File: src/rtl/sd_audio_pkg.sv
// Shared constants and FSM state type for the SD-card audio streamer.
package sd_audio_pkg;

    localparam int unsigned ADDR_W                = 32;
    localparam int unsigned SD_BLOCK_BYTES        = 512;
    localparam int unsigned SAMPLE_PERIOD_DEFAULT = 3125;
    localparam int unsigned BYTE_CNT_W            = 10;
    localparam int unsigned FIFO_CNT_W            = 14;
    localparam int unsigned UNDERRUN_W            = 16;

    typedef enum logic [2:0] {
        IDLE,
        WAIT_ROOM,
        REQUEST,
        RECEIVE,
        NEXT
    } state_t;

endpackage

File: src/rtl/sample_tick_gen.sv
// Free-running audio sample-rate tick: one registered pulse every SAMPLE_PERIOD clocks.
module sample_tick_gen
    import sd_audio_pkg::*;
#(
    parameter int unsigned SAMPLE_PERIOD = SAMPLE_PERIOD_DEFAULT
) (
    input  logic clk,
    input  logic reset_n,
    output logic tick
);

    localparam int unsigned CNT_W = (SAMPLE_PERIOD > 1) ? $clog2(SAMPLE_PERIOD) : 1;

    logic [CNT_W-1:0] cnt;
    logic             wrap;

    assign wrap = (cnt == CNT_W'(SAMPLE_PERIOD - 1));

    // Count 0..SAMPLE_PERIOD-1 and flag each wrap.
    always_ff @(posedge clk or negedge reset_n) begin
        if (!reset_n) begin
            cnt  <= '0;
            tick <= 1'b0;
        end else begin
            cnt  <= wrap ? '0 : cnt + CNT_W'(1);
            tick <= wrap;
        end
    end

endmodule

File: src/rtl/sd_audio_streamer.sv
// Streams SD-card blocks into a sample FIFO and drains it at the audio rate.
// Build option: define SD_STREAM_LOOP_EN to wrap from end_addr back to
// start_addr forever; otherwise the stream stops with a done pulse.
module sd_audio_streamer
    import sd_audio_pkg::*;
#(
    parameter int unsigned BLOCK_BYTES   = SD_BLOCK_BYTES,
    parameter int unsigned FIFO_DEPTH    = 16384,
    parameter int unsigned SAMPLE_PERIOD = SAMPLE_PERIOD_DEFAULT
) (
    input  logic                  clk,
    input  logic                  reset_n,
    input  logic                  enable,
    input  logic [ADDR_W-1:0]     start_addr,
    input  logic [ADDR_W-1:0]     end_addr,
    input  logic                  sd_ready,
    input  logic                  sd_byte_available,
    input  logic [7:0]            sd_dout,
    input  logic [FIFO_CNT_W-1:0] fifo_count,
    input  logic                  fifo_full,
    input  logic                  fifo_empty,
    output logic                  sd_rd,
    output logic [ADDR_W-1:0]     sd_adr,
    output logic                  fifo_wr_en,
    output logic [7:0]            fifo_din,
    output logic                  fifo_rd_en,
    output logic                  busy,
    output logic                  done,
    output logic [UNDERRUN_W-1:0] underrun_count
);

    localparam int unsigned ROOM_LIMIT = FIFO_DEPTH - BLOCK_BYTES;

    state_t                state, state_nxt;
    logic [ADDR_W-1:0]     adr_nxt, adr_inc;
    logic [BYTE_CNT_W-1:0] byte_cnt, byte_cnt_nxt;
    logic                  done_nxt;
    logic                  rearm_wait, rearm_wait_nxt;
    logic                  byte_avail_q;
    logic                  byte_edge;
    logic                  room_ok;
    logic                  tick;

    assign byte_edge = sd_byte_available & ~byte_avail_q;
    assign room_ok   = (32'(fifo_count) <= ROOM_LIMIT);
    assign adr_inc   = sd_adr + ADDR_W'(BLOCK_BYTES);

    sample_tick_gen #(
        .SAMPLE_PERIOD (SAMPLE_PERIOD)
    ) u_tick (
        .clk     (clk),
        .reset_n (reset_n),
        .tick    (tick)
    );

    // Next-state and next-value logic for the block transfer FSM.
    always_comb begin
        state_nxt      = state;
        adr_nxt        = sd_adr;
        byte_cnt_nxt   = byte_cnt;
        done_nxt       = 1'b0;
        rearm_wait_nxt = rearm_wait & enable;
        case (state)
            IDLE: begin
                if (enable && !rearm_wait) begin
                    state_nxt = WAIT_ROOM;
                    adr_nxt   = start_addr;
                end
            end
            WAIT_ROOM: begin
                if (!enable) begin
                    state_nxt = IDLE;
                end else if (sd_ready && room_ok) begin
                    state_nxt = REQUEST;
                end
            end
            REQUEST: begin
                if (!sd_ready) begin
                    state_nxt = RECEIVE;
                end
            end
            RECEIVE: begin
                if (byte_edge) begin
                    if (byte_cnt == BYTE_CNT_W'(BLOCK_BYTES - 1)) begin
                        byte_cnt_nxt = '0;
                        state_nxt    = NEXT;
                    end else begin
                        byte_cnt_nxt = byte_cnt + BYTE_CNT_W'(1);
                    end
                end
            end
            NEXT: begin
                adr_nxt   = adr_inc;
                state_nxt = enable ? WAIT_ROOM : IDLE;
                if (adr_inc == end_addr) begin
`ifdef SD_STREAM_LOOP_EN
                    adr_nxt = start_addr;
`else
                    done_nxt       = 1'b1;
                    rearm_wait_nxt = 1'b1;
                    state_nxt      = IDLE;
`endif
                end
            end
            default: state_nxt = IDLE;
        endcase
    end

    // FSM state and registered control outputs.
    always_ff @(posedge clk or negedge reset_n) begin
        if (!reset_n) begin
            state      <= IDLE;
            sd_adr     <= '0;
            byte_cnt   <= '0;
            sd_rd      <= 1'b0;
            busy       <= 1'b0;
            done       <= 1'b0;
            rearm_wait <= 1'b0;
        end else begin
            state      <= state_nxt;
            sd_adr     <= adr_nxt;
            byte_cnt   <= byte_cnt_nxt;
            sd_rd      <= (state_nxt == REQUEST);
            busy       <= (state_nxt != IDLE);
            done       <= done_nxt;
            rearm_wait <= rearm_wait_nxt;
        end
    end

    // Byte strobe edge detect and FIFO write; bytes are dropped while the FIFO is full.
    always_ff @(posedge clk or negedge reset_n) begin
        if (!reset_n) begin
            byte_avail_q <= 1'b0;
            fifo_wr_en   <= 1'b0;
            fifo_din     <= '0;
        end else begin
            byte_avail_q <= sd_byte_available;
            fifo_wr_en   <= byte_edge && (state == RECEIVE) && !fifo_full;
            if (byte_edge && (state == RECEIVE)) begin
                fifo_din <= sd_dout;
            end
        end
    end

    // Sample-rate FIFO read and saturating underrun counter.
    always_ff @(posedge clk or negedge reset_n) begin
        if (!reset_n) begin
            fifo_rd_en     <= 1'b0;
            underrun_count <= '0;
        end else begin
            fifo_rd_en <= tick && !fifo_empty;
            if (tick && fifo_empty && (underrun_count != {UNDERRUN_W{1'b1}})) begin
                underrun_count <= underrun_count + UNDERRUN_W'(1);
            end
        end
    end

endmodule

File: config.mk
export PLATFORM = ihp-sg13g2
export DESIGN_NAME = sd_audio_streamer
export DESIGN_NICKNAME = d
export VERILOG_FILES = /design/src/rtl/sd_audio_pkg.sv /design/src/rtl/sample_tick_gen.sv /design/src/rtl/sd_audio_streamer.sv
export SDC_FILE = /design/constraint.sdc
export NUM_CORES = 1
export LEC_CHECK = 0
export BUFFER_PORTS_ARGS = -buffer_cell sg13g2_buf_4
export CORE_MARGIN = 20
export CORE_UTILIZATION = 58
export CTS_CLUSTER_SIZE = 5
export DETAILED_ROUTE_END_ITERATION = 10
export GPL_ROUTABILITY_DRIVEN = 0
export GPL_TIMING_DRIVEN = 1
export PLACE_DENSITY = 0.89
export REMOVE_ABC_BUFFERS = 1
export SLEW_MARGIN = 15
export SYNTH_ARGS = -nofsm -noshare
export SYNTH_HDL_FRONTEND = slang
export SYNTH_SLANG_ARGS = --single-unit
File: constraint.sdc
create_clock -name clk -period 2.7 [get_ports clk]
set_clock_uncertainty 0.1 [all_clocks]
set_input_delay 0.27 -clock clk [delete_from_list [all_inputs] [get_ports clk]]
set_output_delay 0.27 -clock clk [all_outputs]
set_load 0.1 [all_outputs]
Word level (Yosys, flattened, before mapping)

Index checks and enable logic that the tools add are counted.

Memories kept: 0
Latch bits: 0
Word-level logic and storage cells: 64
Bits in registers: 89
Output and inout port bits: 61
ROM bits: 0
Memory bits (writable): 0

$lt $le $gt $ge: 1
Eq/ne operators: 10
Shifts and indexed selects: 0
$mul: 0
$add $sub $neg: 4
Div/mod/pow operators: 0
Bitwise logic cells: 3
Reductions and logical operators: 15
Multiplexer cells: 17

Operators with widths:

| operator                                               | count |
|---|---|
| one-hot mux 32 bit (2 select lines)                    | 1 |
| adder 32 x 10 -> 32 bit, second input constant         | 1 |
| == test 32 bit                                         | 1 |
| two-way mux 32 bit                                     | 1 |
| two-way mux 3 bit                                      | 6 |
| adder 16 x 1 -> 16 bit, second input constant          | 1 |
| inequality test 16 bit, second input constant          | 1 |
| one-hot mux 3 bit (5 select lines)                     | 1 |
| less-or-equal comparator 14 bit, second input constant | 1 |
| adder 12 x 1 -> 12 bit, second input constant          | 1 |
| == test 12 bit, second input constant                  | 1 |
| two-way mux 12 bit                                     | 1 |
| adder 10 x 1 -> 10 bit, second input constant          | 1 |
| == test 10 x 9 -> 1 bit, second input constant         | 1 |
| two-way mux 10 bit                                     | 1 |
| == test 3 x 2 -> 1 bit, second input constant          | 3 |
| logical AND 1 bit                                      | 7 |
| two-way mux 1 bit                                      | 6 |
| AND reduction 2 bit                                    | 2 |
| == test 3 x 1 -> 1 bit, second input constant          | 1 |
| == test 3 bit, second input constant                   | 1 |
| logical NOT 1 bit                                      | 3 |
| logical NOT 3 bit                                      | 1 |
| nonzero test 3 bit                                     | 1 |
| other kinds (4)                                        | 5 |

Longest topological paths before layout

Gate-level depths: netlist (run 1).

Word-level depth: 6
Depth in mapped cells: 10

By module

From an unflattened synthesis (run 1), not the netlist that was laid out.

Cells, all modules: 549
Area, all modules: 9,269.6 um^2

Modules (own cells, without submodules):

| module            | instances | area an instance (um^2) | cells each |
|---|---|---|---|
| sd_audio_streamer | 1         | 8,224.5                 | 497 |
| sample_tick_gen   | 1         | 1,045.1                 | 52 |

Worst setup path before layout (run 1)

No wires, ideal clock.

Path type: reg-to-reg
Start point: register sd_adr[14]
End point: register rearm_wait
Required time: 2.483 ns
Library setup time: 0.117 ns
Cell stages (with the launch flop): 10
Data arrival time: 1.878 ns
Slack: 0.605 ns
Cells stage by stage: dfrbpq_1 buf_8 nand4_1 buf_4 nor4_1 mux2_1 nor4_1 and2_1 and4_2 a21o_1

Word-level cells in the longest chain between the ends: 4

RTL lines:

| element                  | line                     | RTL |
|---|---|---|
| from (decl)              | sd_audio_streamer.sv:23  | `output logic [ADDR_W-1:0] sd_adr,` |
| from (signal assigned)   | sd_audio_streamer.sv:121 | `sd_adr <= adr_nxt;` |
| adder 32 x 10 -> 32 bit  | sd_audio_streamer.sv:46  | `assign adr_inc = sd_adr + ADDR_W'(BLOCK_BYTES);` |
| == test 32 bit           | sd_audio_streamer.sv:95  | `if (adr_inc == end_addr) begin` |
| two-way mux 1 bit        | sd_audio_streamer.sv:95  |  |
| two-way mux 1 bit        | sd_audio_streamer.sv:63  | `case (state)` |
| named net rearm_wait_nxt | sd_audio_streamer.sv:38  | `logic rearm_wait, rearm_wait_nxt;` |
| to (signal assigned)     | sd_audio_streamer.sv:126 | `rearm_wait <= rearm_wait_nxt;` |
| to (decl)                | sd_audio_streamer.sv:38  |  |

The timed path passes the listed nets, and every way through them passes these cells.
A chain may end at the register's enable or synchronous reset.

Final worst setup path (run 1)

Start point: register sd_adr[16]
End point: register rearm_wait

Same word-level chain as after synthesis.

==> out/metrics.yaml, run 1 <==
job:
  drv_cap: 0
cts:
  max-clock-path-buffers: 2
  root_buffer: "buf_4"
  cts_made_buffers: 17
  cts.sinks: 89
  ctsResizeCount: 0
  h-tree-depth: 4
  postCtsSetupBuffers: 0
  clk_pin_slew_ns: 0.04
  hold_buffers: 5
  cts_tree: "built"
  clk-insertion-delay-late_ns: 0.33
hold_path:
  hold_depth: 3
  min_path_type: "primary input to register"
  hold_start: "start_addr[13]"
  worstHoldEndpoint: "sd_adr[13]$_DFFE_PN0P_"
pwr:
  power_uw: 2900
  seqPwrFrac: 0.633
  p_comb_frac: 0.091
  switchingPower_uw: 509
  sw_frac_of_total: 0.176
  p_int_uw: 2390
  p_per_area_mw_per_mm2: 245
  ir_worst_vdd_mv: 6.62
  clockPowerShare: 0.276
  power_leakage_uw: 0.311
synthesis:
  yosysUniqueCellTypes: 33
  synth.avg_cell_area_um2: 16.7
  synthCells: 546
  synth_compound_area_frac: 0.104
  synth_xor_xnor_area_share: 0.0986
  muxShareOfSynthArea: 0.0457
  ys_seq_elements: 89
  ys_warn_count: 1
  synth-main-ff-cell: "dfrbpq_1"
  yosys.area_share.simple: 0.214
  synth_area_mm2: 0.00913
  synth_comb_area_leader: "simple AND/OR/NAND/NOR gates"
  seq_area_frac_synth: 0.478
sta:
  rsz0062_at_grt: "false"
  fin_tns_setup_ns: 0
  min_period_ns: 2.17
  slew_viol_final: 0
  maxSlewHeadroom: 0.762
  drv_fanout: 1
  setup_violations: 0
  worst_pin_slew_ns: 0.596
  fmax_mhz: 461
  period_share: 0.803
  hold_violations: 0
route:
  vias_per_cell: 6.33
  drc: 0
  drtAntennaViolNets: 0
  routedWlPerCell_um: 28.7
  firstDrtPassIters: 4
  first_iter_violations: 283
  vias: 4610
  routed_wl_um: 20900
floorplan:
  dieWidth_um: 165
  n_tap_cell: 0
  dieArea_mm2: 0.0274
  dieHeight_um: 165
  io_pins: 154
  coreArea_mm2: 0.0152
  start_util: 0.602
  rows: 32
layout:
  final_cell_mix: "buf_4 (154), dfrbpq_1 (89), inv_1 (41)"
  seqCellArea_mm2: 0.00436
  areaGrowthSynthToFinish_pct: 29.4
  multiInputGateArea_mm2: 0.00422
  drive_above_1_share: 0.240
  diodes: 0
  final_nets: 816
  n_fill_cell: 589
  final_common_cell: "buf_4"
worst_setup_path:
  required_ns: 2.82
  start_kind: "register"
  cp-end-kind: "register"
  r2r_end: "rearm_wait$_DFF_PN0_"
  slowest_stage: "nand4_1"
  crit_fanout: 8
  max_stage_delay_ns: 0.49
  rr_worst_depth: 7
  worstPathCellList: "nand4_1 -> nor3_2 -> mux2_1 -> nor4_1 -> and2_1 -> and4_2 -> a21o_1"
  crit_arrival_ns: 2.29
  r2r_setup_slack_ns: 0.53
  path_class: "register to register"
  crit_start: "sd_adr[16]$_DFFE_PN0P_"
  r2r-start: "sd_adr[16]$_DFFE_PN0P_"
place:
  port_buffers: 153
  hpwl_um: 16700
outcome:
  status: "complete, but fails checks"
  violations: "max-fanout violations"
global_route:
  antenna_found_initial: 0
  grt_first_pass_wirelength_um: 31700
  grt_usage: 0.103
  overflow: 0
  grt_pass1_vias: 4558
  grt_max_degree: 17
-- flip-flops by register name, indices dropped and copies added, names as in the netlist, 3 cells and up --
register and cells:
underrun_count 16, byte_cnt 10, state 3, sd_adr 32, fifo_din 8, u_tick.cnt 12
-- cell type report --
cell class / count / share of cell area
sequential: 89 / 0.369
clock buffer: 17 / 0.0332
clock inverter: 7 / 0.00323
multi-input combinational: 384 / 0.358
timing repair buffer: 197 / 0.221
inverter: 34 / 0.0157
-- stage by stage --
| stage | setup slack (ns) | cells | area [µm²] | util | hold slack [ns] |
|---|---|---|---|---|---|
| 5_1_grt | 0.428 | 728 | 11800 | 0.779 | 0.00267 |
| 4_1_cts | 0.605 | 725 | 11800 | 0.776 | 0.00361 |
| 2_1_floorplan | 0.365 | 507 | 8770 | - | 0.152 |
| 6_report | 0.533 | 728 | 11800 | 0.779 | 0.0151 |
| 3_3_place_gp | 0.670 | 696 | 11300 | 0.742 | 0.161 |
| 3_5_place_dp | 0.635 | 696 | 11300 | 0.742 | 0.165 |
-- Yosys cell counts, types with 3 or more instances --
cell type,n,area [µm²]
a221oi_1,11,160
a21oi_1,29,263
and4_1,6,87.1
mux2_1,23,417
o21ai_1,37,336
buf_1,26,189
nor2_1,39,283
nand3_1,28,254
nand4_1,26,283
a21o_1,9,114
xor2_1,24,348
inv_1,34,185
nand2_1,31,225
buf_2,8,72.6
nand3b_1,5,63.5
and2_1,8,72.6
nor2b_1,11,99.8
buf_8,3,70.8
and3_1,4,50.8
xnor2_1,38,552
nand2b_1,10,90.7
a22oi_1,6,65.1
or3_1,7,88.9
nor3_1,10,90.7
nor4_1,13,142
dfrbpq_1,89,4360
-- critical path, delay by kind of cell (launching register included) --
| family | cells | cell delay [ns] |
|---|---|---|
| simple gates | 5 | 1.37 |
| compound gates | 1 | 0.11 |
| flops | 1 | 0.26 |
| mux | 1 | 0.22 |
-- metal layers --
layer | GRT usage | routed length [µm] | share of wire | vias to the layer above
Metal3 | 0.136 | 7990 | 0.38 | 151
Metal5 | 0 | 0 | 0 | -
Metal2 | 0.287 | 11900 | 0.57 | 2133
Metal4 | 0.00587 | 1010 | 0.048 | 0
Metal1 | - | - | - | 2326
-- how the worst max path moves through the flow --
| stage | endpoint | slack (ns) | depth (start not counted) |
|---|---|---|---|
| final | rearm_wait$_DFF_PN0_ | 0.53 | 7 |
| after global routing | rearm_wait$_DFF_PN0_ | 0.43 | 7 |
| after CTS | rearm_wait$_DFF_PN0_ | 0.61 | 7 |
| after detailed placement | rearm_wait$_DFF_PN0_ | 0.63 | 7 |
| after global placement | rearm_wait$_DFF_PN0_ | 0.67 | 7 |
| after floorplan | rearm_wait$_DFF_PN0_ | 0.37 | 7 |
-- power groups by stage --
| stage | registers, µW | clock network, µW | logic [µW] |
|---|---|---|---|
| finish | 1830 | 799 | 265 |
| global route | 1840 | 855 | 282 |
| CTS | 1830 | 808 | 263 |
| detailed placement | 1850 | 0 | 257 |
| global placement | 1850 | 0 | 250 |
| floorplan | 1900 | 0 | 62.4 |
-- cell families after synthesis --
| kind of cell | count (synthesis) |
|---|---|
| buf+inv | 73 |
| mux | 23 |
| simple gates | 206 |
| xor+xnor | 62 |
| compound gates | 93 |
| flops | 89 |
No activity file was read; power rests on OpenSTA's default activity.
==> run 2, diff against run 1 <==
CORE_UTILIZATION = 49   (was 58)
PLACE_DENSITY = 0.8   (was 0.89)
clock period = 1.7 ns   (was 2.7 ns; I/O delays follow)
==> run 2 against run 1 <==
Against the previous run:
- the run ends with max-fanout violations, negative setup slack unresolved
- routed wire length grew 7.4%
- first-iteration DRC count down 21%
- power rose by 61%
- global-route usage shrank 0.62 points
- sequential share of layout area fell by 3.0 points
- combinational power is 82% higher
- register-to-register slack lost 0.54 ns
- hold slack better by 0.11 ns
- largest cell class unchanged
- highest routed layer unchanged
==> out/metrics.yaml, run 2 (same netlist as run 1, synthesis figures left out) <==
outcome:
  status: "complete, but fails checks"  # unchanged
  violations: "max-fanout violations, negative setup slack"  # was max-fanout violations
sta:
  maxSlewHeadroom: 0.812  # was 0.762
  fin_tns_setup_ns: -0.00929  # was 0 ns
  fmax_mhz: 585  # was 461 MHz
  hold_violations: 0  # unchanged
  setup_violations: 1  # was 0
  rsz0062_at_grt: "true"  # was false
  fin_ws_ns: -0.00929  # was 0.533 ns
  drv_fanout: 1  # unchanged
  period_share: 1.01  # was 0.803
  min_period_ns: 1.71  # was 2.17 ns
  hold_ws_ns: 0.121  # was 0.0151 ns
  worst_pin_slew_ns: 0.472  # was 0.596 ns
  slew_viol_final: 0  # unchanged
layout:
  final_cell_mix: "buf_4 (157), dfrbpq_1 (87), buf_1 (70)"  # was buf_4 (154), dfrbpq_1 (89), inv_1 (41)
  drive_above_1_share: 0.244  # was 0.240
  final_common_cell: "buf_4"  # unchanged
  regMostFlops: "sd_adr"  # unchanged
  largest_reg_flops: 32  # unchanged
  areaGrowthSynthToFinish_pct: 41.1  # was 29.4%
  diodes: 0  # unchanged
  final_cells: 812  # was 728
  final_nets: 900  # was 816
  n_fill_cell: 796  # was 589
  reg_top3: "sd_adr (32), underrun_count (16), u_tick.cnt (12)"  # unchanged
route:
  first_iter_violations: 224  # was 283
  vias: 4923  # was 4610
  drtAntennaViolNets: 0  # unchanged
  vias_per_cell: 6.06  # was 6.33
  drc: 0  # unchanged
  firstDrtPassIters: 4  # unchanged
  routedWlPerCell_um: 27.6  # was 28.7 µm
  routed_wl_um: 22400  # was 20900 µm
floorplan:
  coreArea_mm2: 0.0180  # was 0.0152 mm²
  start_util: 0.506  # was 0.602
  n_tap_cell: 0  # unchanged
  dieHeight_um: 177  # was 165 µm
  io_pins: 154  # unchanged
  rows: 35  # was 32
  dieWidth_um: 177  # was 165 µm
  dieArea_mm2: 0.0312  # was 0.0274 mm²
job:
  drv_cap: 0  # unchanged
cts:
  cts.sinks: 89  # unchanged
  clk_pin_slew_ns: 0.04  # about the same
  cts_made_buffers: 17  # unchanged
  root_buffer: "buf_4"  # unchanged
  cts_tree: "built"  # unchanged
  h-tree-depth: 4  # unchanged
  max-clock-path-buffers: 2  # unchanged
  clk-insertion-delay-late_ns: 0.34  # was 0.33 ns
pwr:
  ir_worst_vdd_mv: 5.23  # was 6.62 mV
  switchingPower_uw: 820  # was 509 µW
  power_uw: 4660  # was 2900 µW
  seqPwrFrac: 0.624  # was 0.633
  p_comb_frac: 0.104  # was 0.091
  sw_frac_of_total: 0.176  # about the same
  p_per_area_mw_per_mm2: 362  # was 245 mW/mm²
  p_int_uw: 3840  # was 2390 µW
  clockPowerShare: 0.272  # was 0.276
  power_leakage_uw: 0.435  # was 0.311 µW
worst_setup_path:
  crit_fanout: 8  # unchanged
  cp-end-kind: "register"  # unchanged
  required_ns: 1.82  # was 2.82 ns
  path_class: "register to register"  # unchanged
  start_kind: "register"  # unchanged
  crit_arrival_ns: 1.83  # was 2.29 ns
place:
  port_buffers: 153  # unchanged
  hpwl_um: 17400  # was 16700 µm
  post-place-ws_ns: -0.0330  # was 0.635 ns
  place_inst: 737  # was 696
global_route:
  grt_first_pass_wirelength_um: 34500  # was 31700 µm
  grtUsagemetal4: 0.00572  # was 0.00587
  grt_max_degree: 17  # unchanged
  antenna_found_initial: 0  # unchanged
  grt_busiest_layer: "Metal2"  # unchanged
  grt_use_metal3: 0.132  # was 0.136
  overflow: 0  # unchanged
  grt_usage: 0.0966  # was 0.103
  grt_pass1_vias: 4949  # was 4558
  grtUsagemetal2: 0.266  # was 0.287
hold_path:
  min_path_type: "primary input to register"  # unchanged
## run 2: changes by cell type in the layout (fill, tap and decap cells not counted), sizes merged
cell,change
buf,+47
dlygate4sd3,+37
## run 2: layer usage
layer	up-vias	wire (µm)
Metal1	2505	-
Metal5	-	0
Metal3	153	8620
Metal2	2265	12800
Metal4	0	957
## run 2: per-stage QoR
step / instance area (µm²) / util
after global routing: 12900 / 0.714
final: 12900 / 0.714
after floorplan: 8770 / -
after CTS: 12800 / 0.709
after detailed placement: 11600 / 0.643
after global placement: 11600 / 0.643
## run 2: worst max-delay path: stages (launching register included)
cell      delay, ns
dfrbpq_1       0.19
nand4_1        0.16
buf_4          0.14
nor4_2         0.15
buf_2          0.14
nand4_1        0.14
xnor2_1        0.14
and3_1         0.14
and4_2         0.20
a21o_1         0.11
## run 2: cell type report
type,count,area (µm²),area share
clock inverters,7,38.1,0.00296
inverters,34,185,0.0144
multi-input cells,384,4290,0.333
flip-flops and latches,89,4360,0.339
clock buffers,17,392,0.0304
repair buffers,281,3610,0.280
## run 2: power by group through the flow
stage	combinational [µW]	clock, µW	sequential, µW
final	483	1270	2910
after global routing	510	1370	2920
after CTS	479	1290	2910
after detailed placement	409	0	2940
after global placement	403	0	2940
after floorplan	99.1	0	3020
## run 2: timing repair
| action | CTS | global route |
|---|---|---|
| pin swaps | 0 | 15 |
| setup buffers | 0 | 7 |
| gates cloned | 0 | 0 |
| endpoints found under the setup margin | 4 | 9 |
| hold buffers | 45 | 0 |
| resized for setup | 2 | 10 |
| hold endpoints to repair | 52 | 0 |
## run 2: worst paths after layout
kind | startpoint | cells after the start | slack (ns) | endpoint
max | sd_adr[14]$_DFFE_PN0P_ | 9 | -0.009 | rearm_wait$_DFF_PN0_
max reg2reg | sd_adr[14]$_DFFE_PN0P_ | 9 | -0.009 | rearm_wait$_DFF_PN0_
max in group asynchronous | reset_n | 4 | 0.69 | byte_cnt[4]$_DFFE_PN0P_
min | end_addr[23] | 6 | 0.12 | done$_DFF_PN0_
min in group asynchronous | reset_n | 2 | 0.31 | sd_adr[22]$_DFFE_PN0P_
min reg2reg | byte_cnt[4]$_DFFE_PN0P_ | 1 | 0.18 | byte_cnt[4]$_DFFE_PN0P_
